$ cat config.mk
export PLATFORM = asap7
export DESIGN_NAME = bus_snoop_responder
export DESIGN_NICKNAME = d
export VERILOG_FILES = /design/src/rtl/bus_snoop_responder.sv
export SDC_FILE = /design/constraint.sdc
export NUM_CORES = 1
export LEC_CHECK = 0
export BUFFER_PORTS_ARGS = -buffer_cell BUFx2_ASAP7_75t_R
export CORE_UTILIZATION = 50
export CORNER = TC
export CTS_BUF_LIST = BUFx4_ASAP7_75t_R
export CTS_CLUSTER_DIAMETER = 25
export CTS_CLUSTER_SIZE = 30
export DETAILED_ROUTE_END_ITERATION = 12
export PLACE_DENSITY = 0.78
export SETUP_SLACK_MARGIN = 20.0
export SYNTH_ARGS = -nofsm -noshare
export SYNTH_HDL_FRONTEND = slang
export SYNTH_SLANG_ARGS = --single-unit
$ cat constraint.sdc
# times in ps, capacitances in fF
create_clock -name clk -period 280 [get_ports clk]
set_input_delay 14 -clock clk [delete_from_list [all_inputs] [get_ports clk]]
set_output_delay 14 -clock clk [all_outputs]
set_load 0.5 [all_outputs]
$ cat src/rtl/bus_snoop_responder.sv
// Purpose : answers snooped bus operations (READ / RFO / INVALIDATE) against one cache tag array:
//           looks the line up, reports NOHIT/HIT/HITM, downgrades the MESI state and writes back dirty lines.
// Latency : result strobe 3 cycles after the snoop is accepted; writeback beats follow from the next cycle.
// Backpressure: one snoop at a time (snoopReady only in IDLE, no queuing); writeback beats stall on wbReady.
// Ports   : clk/reset (sync, active-high); snoop request handshake (snoopValid/snoopReady/snoopOp/snoopAddress);
//           tag lookup request (lookupValid/Index/Tag) and its response one cycle later (lookupHit/Way/Mesi, lineData);
//           MESI update strobe (mesiWrite/mesiWay/mesiValue); snoop result strobe (resultValid/snoopResult);
//           writeback beat stream (wbValid/wbReady/wbData/wbLast), lineSize/busWidth beats, lowest beat first.
module bus_snoop_responder #(
  parameter int indexBits = 14,
  parameter int tagBits   = 12,
  parameter int lineSize  = 512,
  parameter int ways      = 8,
  parameter int busWidth  = 64
) (
  input  logic                          clk,
  input  logic                          reset,
  input  logic                          snoopValid,
  output logic                          snoopReady,
  input  logic [1:0]                    snoopOp,
  input  logic [tagBits+indexBits-1:0]  snoopAddress,
  output logic                          lookupValid,
  output logic [indexBits-1:0]          lookupIndex,
  output logic [tagBits-1:0]            lookupTag,
  input  logic                          lookupHit,
  input  logic [$clog2(ways)-1:0]       lookupWay,
  input  logic [3:0]                    lookupMesi,
  input  logic [lineSize-1:0]           lineData,
  output logic                          mesiWrite,
  output logic [$clog2(ways)-1:0]       mesiWay,
  output logic [3:0]                    mesiValue,
  output logic                          resultValid,
  output logic [1:0]                    snoopResult,
  output logic                          wbValid,
  input  logic                          wbReady,
  output logic [busWidth-1:0]           wbData,
  output logic                          wbLast
);

  localparam int BEATS  = lineSize / busWidth;
  localparam int BEAT_W = (BEATS > 1) ? $clog2(BEATS) : 1;

  localparam logic [1:0] OP_READ = 2'b00;
  localparam logic [1:0] OP_RFO  = 2'b01;
  localparam logic [1:0] OP_INV  = 2'b10;

  localparam logic [1:0] RES_NOHIT = 2'b00;
  localparam logic [1:0] RES_HIT   = 2'b01;
  localparam logic [1:0] RES_HITM  = 2'b10;

  localparam logic [3:0] MESI_M = 4'b1000;
  localparam logic [3:0] MESI_E = 4'b0100;
  localparam logic [3:0] MESI_S = 4'b0010;
  localparam logic [3:0] MESI_I = 4'b0001;

  typedef enum logic [2:0] {
    S_IDLE,
    S_LOOKUP,
    S_CAPTURE,
    S_REPORT,
    S_WRITEBACK
  } state_t;

  state_t               state_q;
  state_t               state_d;
  logic [1:0]           op_q;
  logic [lineSize-1:0]  line_q;
  logic [BEAT_W-1:0]    beat_q;

  logic                 eff_hit;
  logic [1:0]           dec_result;
  logic [3:0]           dec_new;
  logic                 dec_write;

  // Ready is a pure decode of the state register.
  assign snoopReady = (state_q == S_IDLE);

  // The line register shifts down one beat per handshake, so the current beat is always the low slice.
  assign wbData = line_q[busWidth-1:0];

  // State register.
  always_ff @(posedge clk) begin
    if (reset) begin
      state_q <= S_IDLE;
    end else begin
      state_q <= state_d;
    end
  end

  // Next-state logic.
  always_comb begin
    state_d = state_q;
    case (state_q)
      S_IDLE:      if (snoopValid) state_d = S_LOOKUP;
      S_LOOKUP:    state_d = S_CAPTURE;
      S_CAPTURE:   state_d = S_REPORT;
      S_REPORT:    state_d = (snoopResult == RES_HITM) ? S_WRITEBACK : S_IDLE;
      S_WRITEBACK: if (wbReady && wbLast) state_d = S_IDLE;
      default:     state_d = S_IDLE;
    endcase
  end

  // Decode of the lookup response, consumed only in CAPTURE. A hit with a non-one-hot or Invalid
  // state is treated as a miss, so a corrupt tag entry never produces a response or an update.
  always_comb begin
    eff_hit    = lookupHit && ((lookupMesi == MESI_M) || (lookupMesi == MESI_E) ||
                               (lookupMesi == MESI_S));
    dec_result = RES_NOHIT;
    dec_new    = lookupMesi;
    dec_write  = 1'b0;
    if (eff_hit) begin
      case (op_q)
        OP_READ: begin
          dec_new    = MESI_S;
          dec_result = (lookupMesi == MESI_M) ? RES_HITM : RES_HIT;
        end
        OP_RFO, OP_INV: begin
          dec_new    = MESI_I;
          dec_result = (lookupMesi == MESI_M) ? RES_HITM : RES_HIT;
        end
        default: begin
          dec_new    = lookupMesi;
          dec_result = RES_NOHIT;
        end
      endcase
      dec_write = (dec_result != RES_NOHIT) && (dec_new != lookupMesi);
    end
  end

  // Registered datapath and outputs.
  always_ff @(posedge clk) begin
    if (reset) begin
      op_q        <= '0;
      line_q      <= '0;
      beat_q      <= '0;
      lookupValid <= 1'b0;
      lookupIndex <= '0;
      lookupTag   <= '0;
      mesiWrite   <= 1'b0;
      mesiWay     <= '0;
      mesiValue   <= '0;
      resultValid <= 1'b0;
      snoopResult <= '0;
      wbValid     <= 1'b0;
      wbLast      <= 1'b0;
    end else begin
      lookupValid <= 1'b0;
      resultValid <= 1'b0;
      mesiWrite   <= 1'b0;
      case (state_q)
        S_IDLE: begin
          if (snoopValid) begin
            op_q        <= snoopOp;
            lookupTag   <= snoopAddress[tagBits+indexBits-1:indexBits];
            lookupIndex <= snoopAddress[indexBits-1:0];
            lookupValid <= 1'b1;
          end
        end
        S_CAPTURE: begin
          resultValid <= 1'b1;
          snoopResult <= dec_result;
          mesiWrite   <= dec_write;
          mesiWay     <= lookupWay;
          mesiValue   <= dec_write ? dec_new : 4'b0000;
          // Only dirty lines are kept; clean ones leave wbData at zero.
          line_q      <= (dec_result == RES_HITM) ? lineData : '0;
        end
        S_REPORT: begin
          if (snoopResult == RES_HITM) begin
            wbValid <= 1'b1;
            wbLast  <= (BEATS == 1);
            beat_q  <= '0;
          end
        end
        S_WRITEBACK: begin
          if (wbReady) begin
            if (wbLast) begin
              wbValid <= 1'b0;
              wbLast  <= 1'b0;
              beat_q  <= '0;
              line_q  <= '0;
            end else begin
              beat_q  <= beat_q + BEAT_W'(1);
              line_q  <= line_q >> busWidth;
              wbLast  <= (int'(beat_q) + 2 == BEATS);
            end
          end
        end
        default: ;
      endcase
    end
  end

endmodule

* Word-level counts from Yosys, hierarchy flattened
Index checks and enable logic that the tools add are counted.
Operators by class: shift operators 0, mux-type cells 31, order comparisons 0, add/sub/neg operators 2, equality and inequality tests 18, multiply operators 0, bitwise gates (word level) 2, div/mod/pow operators 0, reductions and logical operators 19
Operator list (count):
- 2-to-1 mux 512 bit | 2
- case mux 512 bit (2 select lines) | 1
- 2-to-1 mux 448 bit | 1
- 2-to-1 mux 3 bit | 6
- case mux 3 bit (5 select lines) | 1
- 2-to-1 mux 4 bit | 3
- inequality test 2 bit (second input constant) | 5
- 2-to-1 mux 1 bit | 9
- == test 4 bit (second input constant) | 2
- 2-to-1 mux 2 bit | 4
- case mux 4 bit (2 select lines) | 1
- == test 2 bit (second input constant) | 3
- == test 3 x 2 -> 1 bit (second input constant) | 2
- case mux 3 bit (2 select lines) | 1
- AND reduction 2 bit | 3
- nonzero test 2 bit | 3
- OR reduction 2 bit | 3
- adder 3 x 2 -> 4 bit (second input constant) | 1
- == test 4 x 2 -> 1 bit (second input constant) | 1
- == test 4 x 3 -> 1 bit (second input constant) | 1
- inequality test 4 bit | 1
- case mux 1 bit (2 select lines) | 2
- AND reduction 4 bit | 1
- adder 3 x 1 -> 3 bit (second input constant) | 1
- 10 further kinds | 14
Word-level totals: bits in latches 0, input bits 552, flip-flop bits (word level) 560, word-level logic and storage cells 86, ROM bits 0, memories kept 0, RAM bits 0, output and inout bits 105

* Depth between registers and ports, before layout
Gate-level depths: netlist of run 1.
depth after elaboration 9, depth in mapped cells 8, depth with buffers taken out 5

* Worst setup path before layout of run 1
No wires, ideal clock.
path kind reg2reg, start register state_q[1], end register line_q[100], stages on the path, launching flop included 9, required time 259.9 ps, buffers on the path 4, library setup time 20.1 ps, setup slack -3.3 ps, arrival time 263.2 ps, period minus slack after synthesis 283.3 ps, cell sequence DFFHQNx1 > INVx2 > AND2x2 > OAI21x1 > BUFx3 > BUFx3 > BUFx2 > BUFx2 > OA211x2
Between the ends: cells in the longest elaborated chain, start to end 3
Ends and longest elaborated chain:
- start: declaration | line 64 | state_t state_q;
- start signal: assignment | line 86 | state_q <= state_d;
- == test 3 bit or == test 3 x 2 -> 1 bit (tied branches) | line 150 | case (state_q)
- inequality test 2 bit (no line) or nonzero test 2 bit (tied branches)
- AND reduction 2 bit (no line)
- end signal: assignment | line 166 | line_q <= (dec_result == RES_HITM) ? lineData : '0;
- end signal: assignment | line 184 | line_q <= line_q >> busWidth;
- end: declaration | line 67 | logic [lineSize-1:0] line_q;
Parallel ways exist; a longest one is shown, timed or not. A chain may end at the register's enable or synchronous reset.

* Final worst setup path of run 1
start register state_q[2], end register line_q[468]
The elaborated chain is that of the path after synthesis.

==> results.yml, run 1 <==
place:
  placement.cell_area_um2: 424
  hpwlAfterDp_um: 7250
  portBuffers: 654
  place_congestion: 0.579
synthesis:
  share_of_flip_flops_with_an_asynchronous_set_or_reset_after_synthesis: 0
  netlist_area_um2: 388
  synth.yosys.seq_area_share: 0.420
  ys_warn_count: 1
  dominantRegCellSynth: "DFFHQNx1_ASAP7_75t_R"
  synthesis.instances: 3056
  ys_seq_elements: 558
  synth_cell_type_count: 30
  mean_cell_area_of_the_mapped_netlist_um2: 0.127
drt:
  avgRoutedWirePerCell_um: 2.86
  wl_m2_um: 4240
  drt.antenna.violating_nets: 0
  routed-wl-m3_um: 7360
  routed_wl_um: 15600
  number_of_remaining_drc_errors: 0
  drt_iter0_markers: 1961
  first_pass_iters: 7
  num_vias: 43800
  drt-vias-per-instance: 8.04
  wl_m4_um: 2830
worst_setup_path:
  worst-endpoint-arrival_ps: 427
  timing.critical_path.slowest_stage_cell: "DFFHQNx1_ASAP7_75t_R"
  critical_path.endpoint_type: "register"
  setup_cp_type: "register to register"
  critPathRequiredTime_ps: 386
  crit_path_max_incr_delay_ps: 65
  startpoint_type: "register"
  critical_path.max_fanout: 19
  crit_chain: "BUFx3 > INVx3 > AND3x4 > NOR2x2 > BUFx6f > AND3x4 > BUFx3 > AO32x1"
timing:
  min_period_ps: 321
  timing_worst_slew_pin_value_ps: 184
  hold-worst-slack_ps: -28.0
  max_slew_headroom_at_the_worst_pin: 0.424
  hold_viol: 369
  rsz0062_at_grt: "true"
  fin_skew_ps: 14.3
  finalCritPeriodShare: 1.15
  final-max-slew-violation-count: 0
  maxClockFrequency_ghz: 3.11
  post-route-worst-setup-slack_ps: -41.2
  setup_violations: 518
finish:
  final_common_cell: "BUFx2_ASAP7_75t_R"
  final_area_um2: 564
  most-common-layout-cells: "2311 x BUFx2_ASAP7_75t_R, 559 x INVx1_ASAP7_75t_R, 558 x DFFHQNx1_ASAP7_75t_R"
  n_antenna_cell: 0
  ff_latch_area_um2: 163
  drive_gt1_frac: 0.589
  final_core_utilization: 0.736
  multi_input_comb_area_um2: 165
  areaGrowthSynthToFinish_pct: 45.4
  nNetsFinal: 5742
  number_of_fill_cells_in_the_layout: 2387
flow_run:
  max_cap_violations: 0
outcome:
  violations_in_the_final_reports: "negative hold slack, negative setup slack"
  status: "finished with violations"
cts:
  clockBufferDepth: 3
  tritoncts_num_sinks: 558
  tritoncts: "built"
  clk_latency_ps: 121
  tritoncts_buffer_count: 22
  clock_tree.root_cell: "BUFx4_ASAP7_75t_R"
  htreeDepth: 1
  clk_pin_slew_worst_paths_ps: 65
global_route:
  grt_use_total: 0.145
  grt_pass1_wl_um: 16900
  grt-ovfl-total: 0
  grt_max_degree: 94
  via_count_of_the_first_global_routing_pass: 31300
hold_path:
  timing.hold.worst.class: "primary input to register"
floorplan:
  die_h_um: 29.8
  fp.dieArea_um2: 891
  rows: 102
  start_util: 0.506
  core_area_um2: 766
  die_width_um: 29.8
  io-pin-count: 657
pwr:
  power.net_switching_uw: 1580
  switching_share: 0.295
  p_leak_uw: 0.545
  cell_internal_pwr_uw: 3770
  power_density_mw_per_mm2: 9480
  worst_ir_drop_vdd_mv: 5.57
  comb_power_share: 0.304
  share_seq_of_total_power: 0.532
  clkPwrFrac: 0.163
==> power by group through the flow <==
stage | sequential [uW] | combinational [uW] | clock [uW]
after floorplan | 2920 | 819 | 0
after CTS | 2820 | 1240 | 849
after detailed placement | 2940 | 1010 | 0
final | 2850 | 1630 | 873
after global routing | 2850 | 1670 | 903
after global placement | 2940 | 1000 | 0
==> sequential cells by signal, summed over array words and instances (netlist names) <==
name	flops
beat_q	3
op_q	2
wbValid	1
mesiWrite	1
snoopResult	2
lookupIndex	14
wbLast	1
lookupTag	12
state_q	3
mesiWay	3
line_q	512
mesiValue	2
lookupValid	1
resultValid	1
==> cells in the mapped netlist (3+ instances only) <==
library cell / instances / share of area
INVx1_ASAP7_75t_R: 560 / 0.063
DFFHQNx1_ASAP7_75t_R: 558 / 0.42
AO32x1_ASAP7_75t_R: 513 / 0.15
OA211x2_ASAP7_75t_R: 482 / 0.15
NAND2x1_ASAP7_75t_R: 455 / 0.10
BUFx2_ASAP7_75t_R: 347 / 0.065
BUFx12f_ASAP7_75t_R: 34 / 0.023
AO21x1_ASAP7_75t_R: 29 / 0.0065
BUFx3_ASAP7_75t_R: 20 / 0.0045
OA21x2_ASAP7_75t_R: 11 / 0.0029
AND3x1_ASAP7_75t_R: 8 / 0.0018
AND2x2_ASAP7_75t_R: 5 / 0.0011
AND4x1_ASAP7_75t_R: 4 / 0.0011
NOR2x1_ASAP7_75t_R: 4 / 0.00090
OR3x1_ASAP7_75t_R: 4 / 0.00090
AND5x1_ASAP7_75t_R: 3 / 0.00090
==> per-layer routing <==
metal | track usage | vias to the layer above | share of wire
M3 | 0.270 | 6179 | 0.47
M5 | 0.0461 | 13 | 0.072
M4 | 0.0520 | 1093 | 0.18
M7 | 0 | - | 0
M6 | 0 | 0 | 0.00039
M2 | 0.347 | 21400 | 0.27
M1 | - | 15000 | -
==> logic make-up (layout without fill, tap and decap cells) <==
kind of cell | count (synthesis) | in the layout | synth area share
AOI/OAI and AO/OA | 1039 | 1039 | 0.310
buffers and inverters | 964 | 3097 | 0.157
DFF | 558 | 558 | 0.420
and+or+nand+nor | 491 | 491 | 0.112
xor gates and xnor gates | 3 | 3 | 0.00128
other | 1 | 2 | 0.000113
==> metrics by stage <==
stage	power [uW]	setup TNS, ps	setup WS [ps]	hold WS, ps	cells
finish	5350	-14726	-41.2	-28.0	5446
global route	5420	-16323	-42.5	-35.6	5446
CTS	4910	-3463	-15.3	-64.0	4487
detailed placement	3950	-109	-6.87	37.9	3693
global placement	3940	-23.8	-2.97	37.5	3693
floorplan	3740	0	13.3	12.8	3057
==> path summary, 6_finish.rpt <==
path | cells past startpoint | endpoint | start | slack [ps]
worst max-delay path | 8 | line_q[468] | state_q[2] | -41
worst min-delay path | 5 | line_q[320] | lineData[320] | -28
worst max register to register | 8 | line_q[468] | state_q[2] | -41
worst min register to register | 2 | line_q[477] | line_q[477] | 69
==> critical path, delay by kind of cell (launching register included) <==
kind                   cells  cell delay [ps]
AND/OR/NAND/NOR            3               92
buffers and inverters      4              104
AO/OA/AOI/OAI              1               39
flip-flops                 1               65
==> repair_timing <==
| action | in CTS | in global routing |
|---|---|---|
| endpoints found under the setup margin | 513 | 520 |
| hold endpoints to repair | 558 | 558 |
| gates resized for setup | 75 | 63 |
| setup buffers | 9 | 23 |
| cloned | 12 | 28 |
| hold buffers | 749 | 908 |
| pin swaps | 34 | 17 |
==> final cells by class <==
type	instances	area share
timing repair buffer	2511	0.357
multi-input combinational	1533	0.293
sequential	558	0.289
inverter	562	0.0438
tap	256	0.0132
clock buffer	23	0.00416
clock inverter	1	0.000621
tie	2	0.000155
No activity file was read; power rests on OpenSTA's default activity.
==> run 2, diff against run 1 <==
Settings changed: CTS_BUF_LIST BUFx4_ASAP7_75t_R to unset.
==> results.yml, run 2 (same netlist as run 1, synthesis figures left out) <==
pwr:
  cell_internal_pwr_uw: 4120
  switching_share: 0.281
  p_leak_uw: 0.541
  worst_ir_drop_vdd_mv: 7.63
  comb_power_share: 0.275
  power.net_switching_uw: 1610
  share_seq_of_total_power: 0.498
  clkPwrFrac: 0.227
  power_density_mw_per_mm2: 10200
worst_setup_path:
  startpoint_type: "register"
  crit_chain: "INVx2 > AND3x1 > OAI21x1 > BUFx10 > BUFx10 > NAND2x1 > OA211x2"
  critPathRequiredTime_ps: 365
  crit_path_max_incr_delay_ps: 66
  critical_path.endpoint_type: "register"
  worst-endpoint-arrival_ps: 412
  critical_path.max_fanout: 39
  cpMostUsedCell: "BUFx10_ASAP7_75t_R"
  setup_cp_type: "register to register"
  timing.critical_path.slowest_stage_cell: "DFFHQNx1_ASAP7_75t_R"
outcome:
  violations_in_the_final_reports: "negative hold slack, negative setup slack"
  status: "finished with violations"
finish:
  final_common_cell: "BUFx2_ASAP7_75t_R"
  number_of_fill_cells_in_the_layout: 2418
  largest_reg_flops: 512
  nNetsFinal: 5647
  areaGrowthSynthToFinish_pct: 44.4
  n_antenna_cell: 0
  registers_with_the_highest_flip_flop_counts: "line_q (512), lookupIndex (14), lookupTag (12)"
  drive_gt1_frac: 0.582
  largest_register: "line_q"
  most-common-layout-cells: "2232 x BUFx2_ASAP7_75t_R, 559 x INVx1_ASAP7_75t_R, 558 x DFFHQNx1_ASAP7_75t_R"
timing:
  finalSetupTns_ps: -11538
  timing_worst_slew_pin_value_ps: 171
  hold_viol: 1
  setup_violations: 514
  fin_skew_ps: 15.8
  hold-worst-slack_ps: -0.108
  final-max-slew-violation-count: 0
  rsz0062_at_grt: "true"
  maxClockFrequency_ghz: 3.06
  finalCritPeriodShare: 1.17
  max_slew_headroom_at_the_worst_pin: 0.464
  min_period_ps: 326
  post-route-worst-setup-slack_ps: -46.3
global_route:
  grt-ovfl-total: 0
  via_count_of_the_first_global_routing_pass: 31300
  grt_use_total: 0.146
  grt_pass1_wl_um: 17100
  grt_max_degree: 94
drt:
  drt-vias-per-instance: 8.02
  routed-wl-m3_um: 7160
  first_pass_iters: 5
  drt_iter0_markers: 2107
  avgRoutedWirePerCell_um: 2.81
  number_of_remaining_drc_errors: 0
  routed_wl_um: 15000
  drt.antenna.violating_nets: 0
  num_vias: 42900
  wl_m4_um: 2680
  wl_m2_um: 4230
flow_run:
  max_cap_violations: 0
cts:
  tritoncts_buffer_count: 22
  clock_tree.root_cell: "BUFx8_ASAP7_75t_R"
  clk_pin_slew_worst_paths_ps: 27
  htreeDepth: 1
  tritoncts_num_sinks: 558
  clk_latency_ps: 102
  clockBufferDepth: 3
  tritoncts: "built"
floorplan:
  die_width_um: 29.8
  die_h_um: 29.8
  io-pin-count: 657
  start_util: 0.506
  core_area_um2: 766
  fp.dieArea_um2: 891
  rows: 102
hold_path:
  timing.hold.worst.class: "primary input to register"
place:
  place_congestion: 0.579
  hpwlAfterDp_um: 7250
  portBuffers: 654
[run 2: area by class of cell]
cell class	count	area, um^2	area share
clock inverter	1	0.350	0.000625
sequential	558	163	0.291
tie	2	0.0875	0.000156
multi-input combinational	1533	165	0.295
tap	256	7.46	0.0133
inverter	562	24.7	0.0441
clock buffer	23	6.94	0.0124
timing repair buffer	2416	192	0.344
[run 2: through the flow]
| stage | instance area [um^2] | power (uW) | worst slack (ps) | instances | util |
|---|---|---|---|---|---|
| 4_1_cts | 488 | 5350 | -12.7 | 4471 | 0.638 |
| 2_1_floorplan | 390 | 3740 | 13.3 | 3057 | - |
| 3_5_place_dp | 424 | 3950 | -6.87 | 3693 | 0.554 |
| 3_3_place_gp | 424 | 3940 | -2.97 | 3693 | 0.554 |
| 6_report | 560 | 5740 | -46.3 | 5351 | 0.731 |
| 5_1_grt | 560 | 5820 | -42.5 | 5351 | 0.731 |
[run 2: path summary, 6_finish.rpt]
check,from,to,slack (ps),cells after the start
hold / removal,lineData[18],line_q[18],-0.1,5
setup reg to reg,state_q[2],line_q[427],-46,7
setup / recovery,state_q[2],line_q[427],-46,7
hold reg to reg,line_q[455],line_q[455],70,2
[run 2: layer usage]
| metal | vias up | share of wire | track usage |
|---|---|---|---|
| M1 | 14900 | - | - |
| M2 | 21300 | 0.28 | 0.350 |
| M3 | 5871 | 0.48 | 0.271 |
| M4 | 914 | 0.18 | 0.0467 |
| M5 | 10 | 0.063 | 0.0528 |
| M6 | 2 | 0.00020 | 0.0000692 |
| M7 | - | 0.00013 | 0.000436 |
[run 2: power groups by stage]
| stage | registers, uW | logic, uW | clock network (uW) |
|---|---|---|---|
| 2_1_floorplan | 2920 | 819 | 0 |
| 3_3_place_gp | 2940 | 1000 | 0 |
| 3_5_place_dp | 2940 | 1010 | 0 |
| 4_1_cts | 2840 | 1210 | 1290 |
| 5_1_grt | 2860 | 1620 | 1340 |
| 6_report | 2850 | 1580 | 1300 |
[run 2: repair_timing]
action | in CTS | in global routing
endpoints found under the hold margin | 557 | 459
gates resized for setup | 34 | 69
hold buffers | 747 | 831
endpoints found under the setup margin | 513 | 518
cloned | 2 | 19
pin swaps | 4 | 13
setup buffers | 5 | 30
[run 2: worst max-delay path, delay by kind of cell (launching register included)]
kind                   cells  cell delay [ps]
flip-flops                 1               66
AND/OR/NAND/NOR            2               52
AO/OA/AOI/OAI              2               54
buffers and inverters      3              107
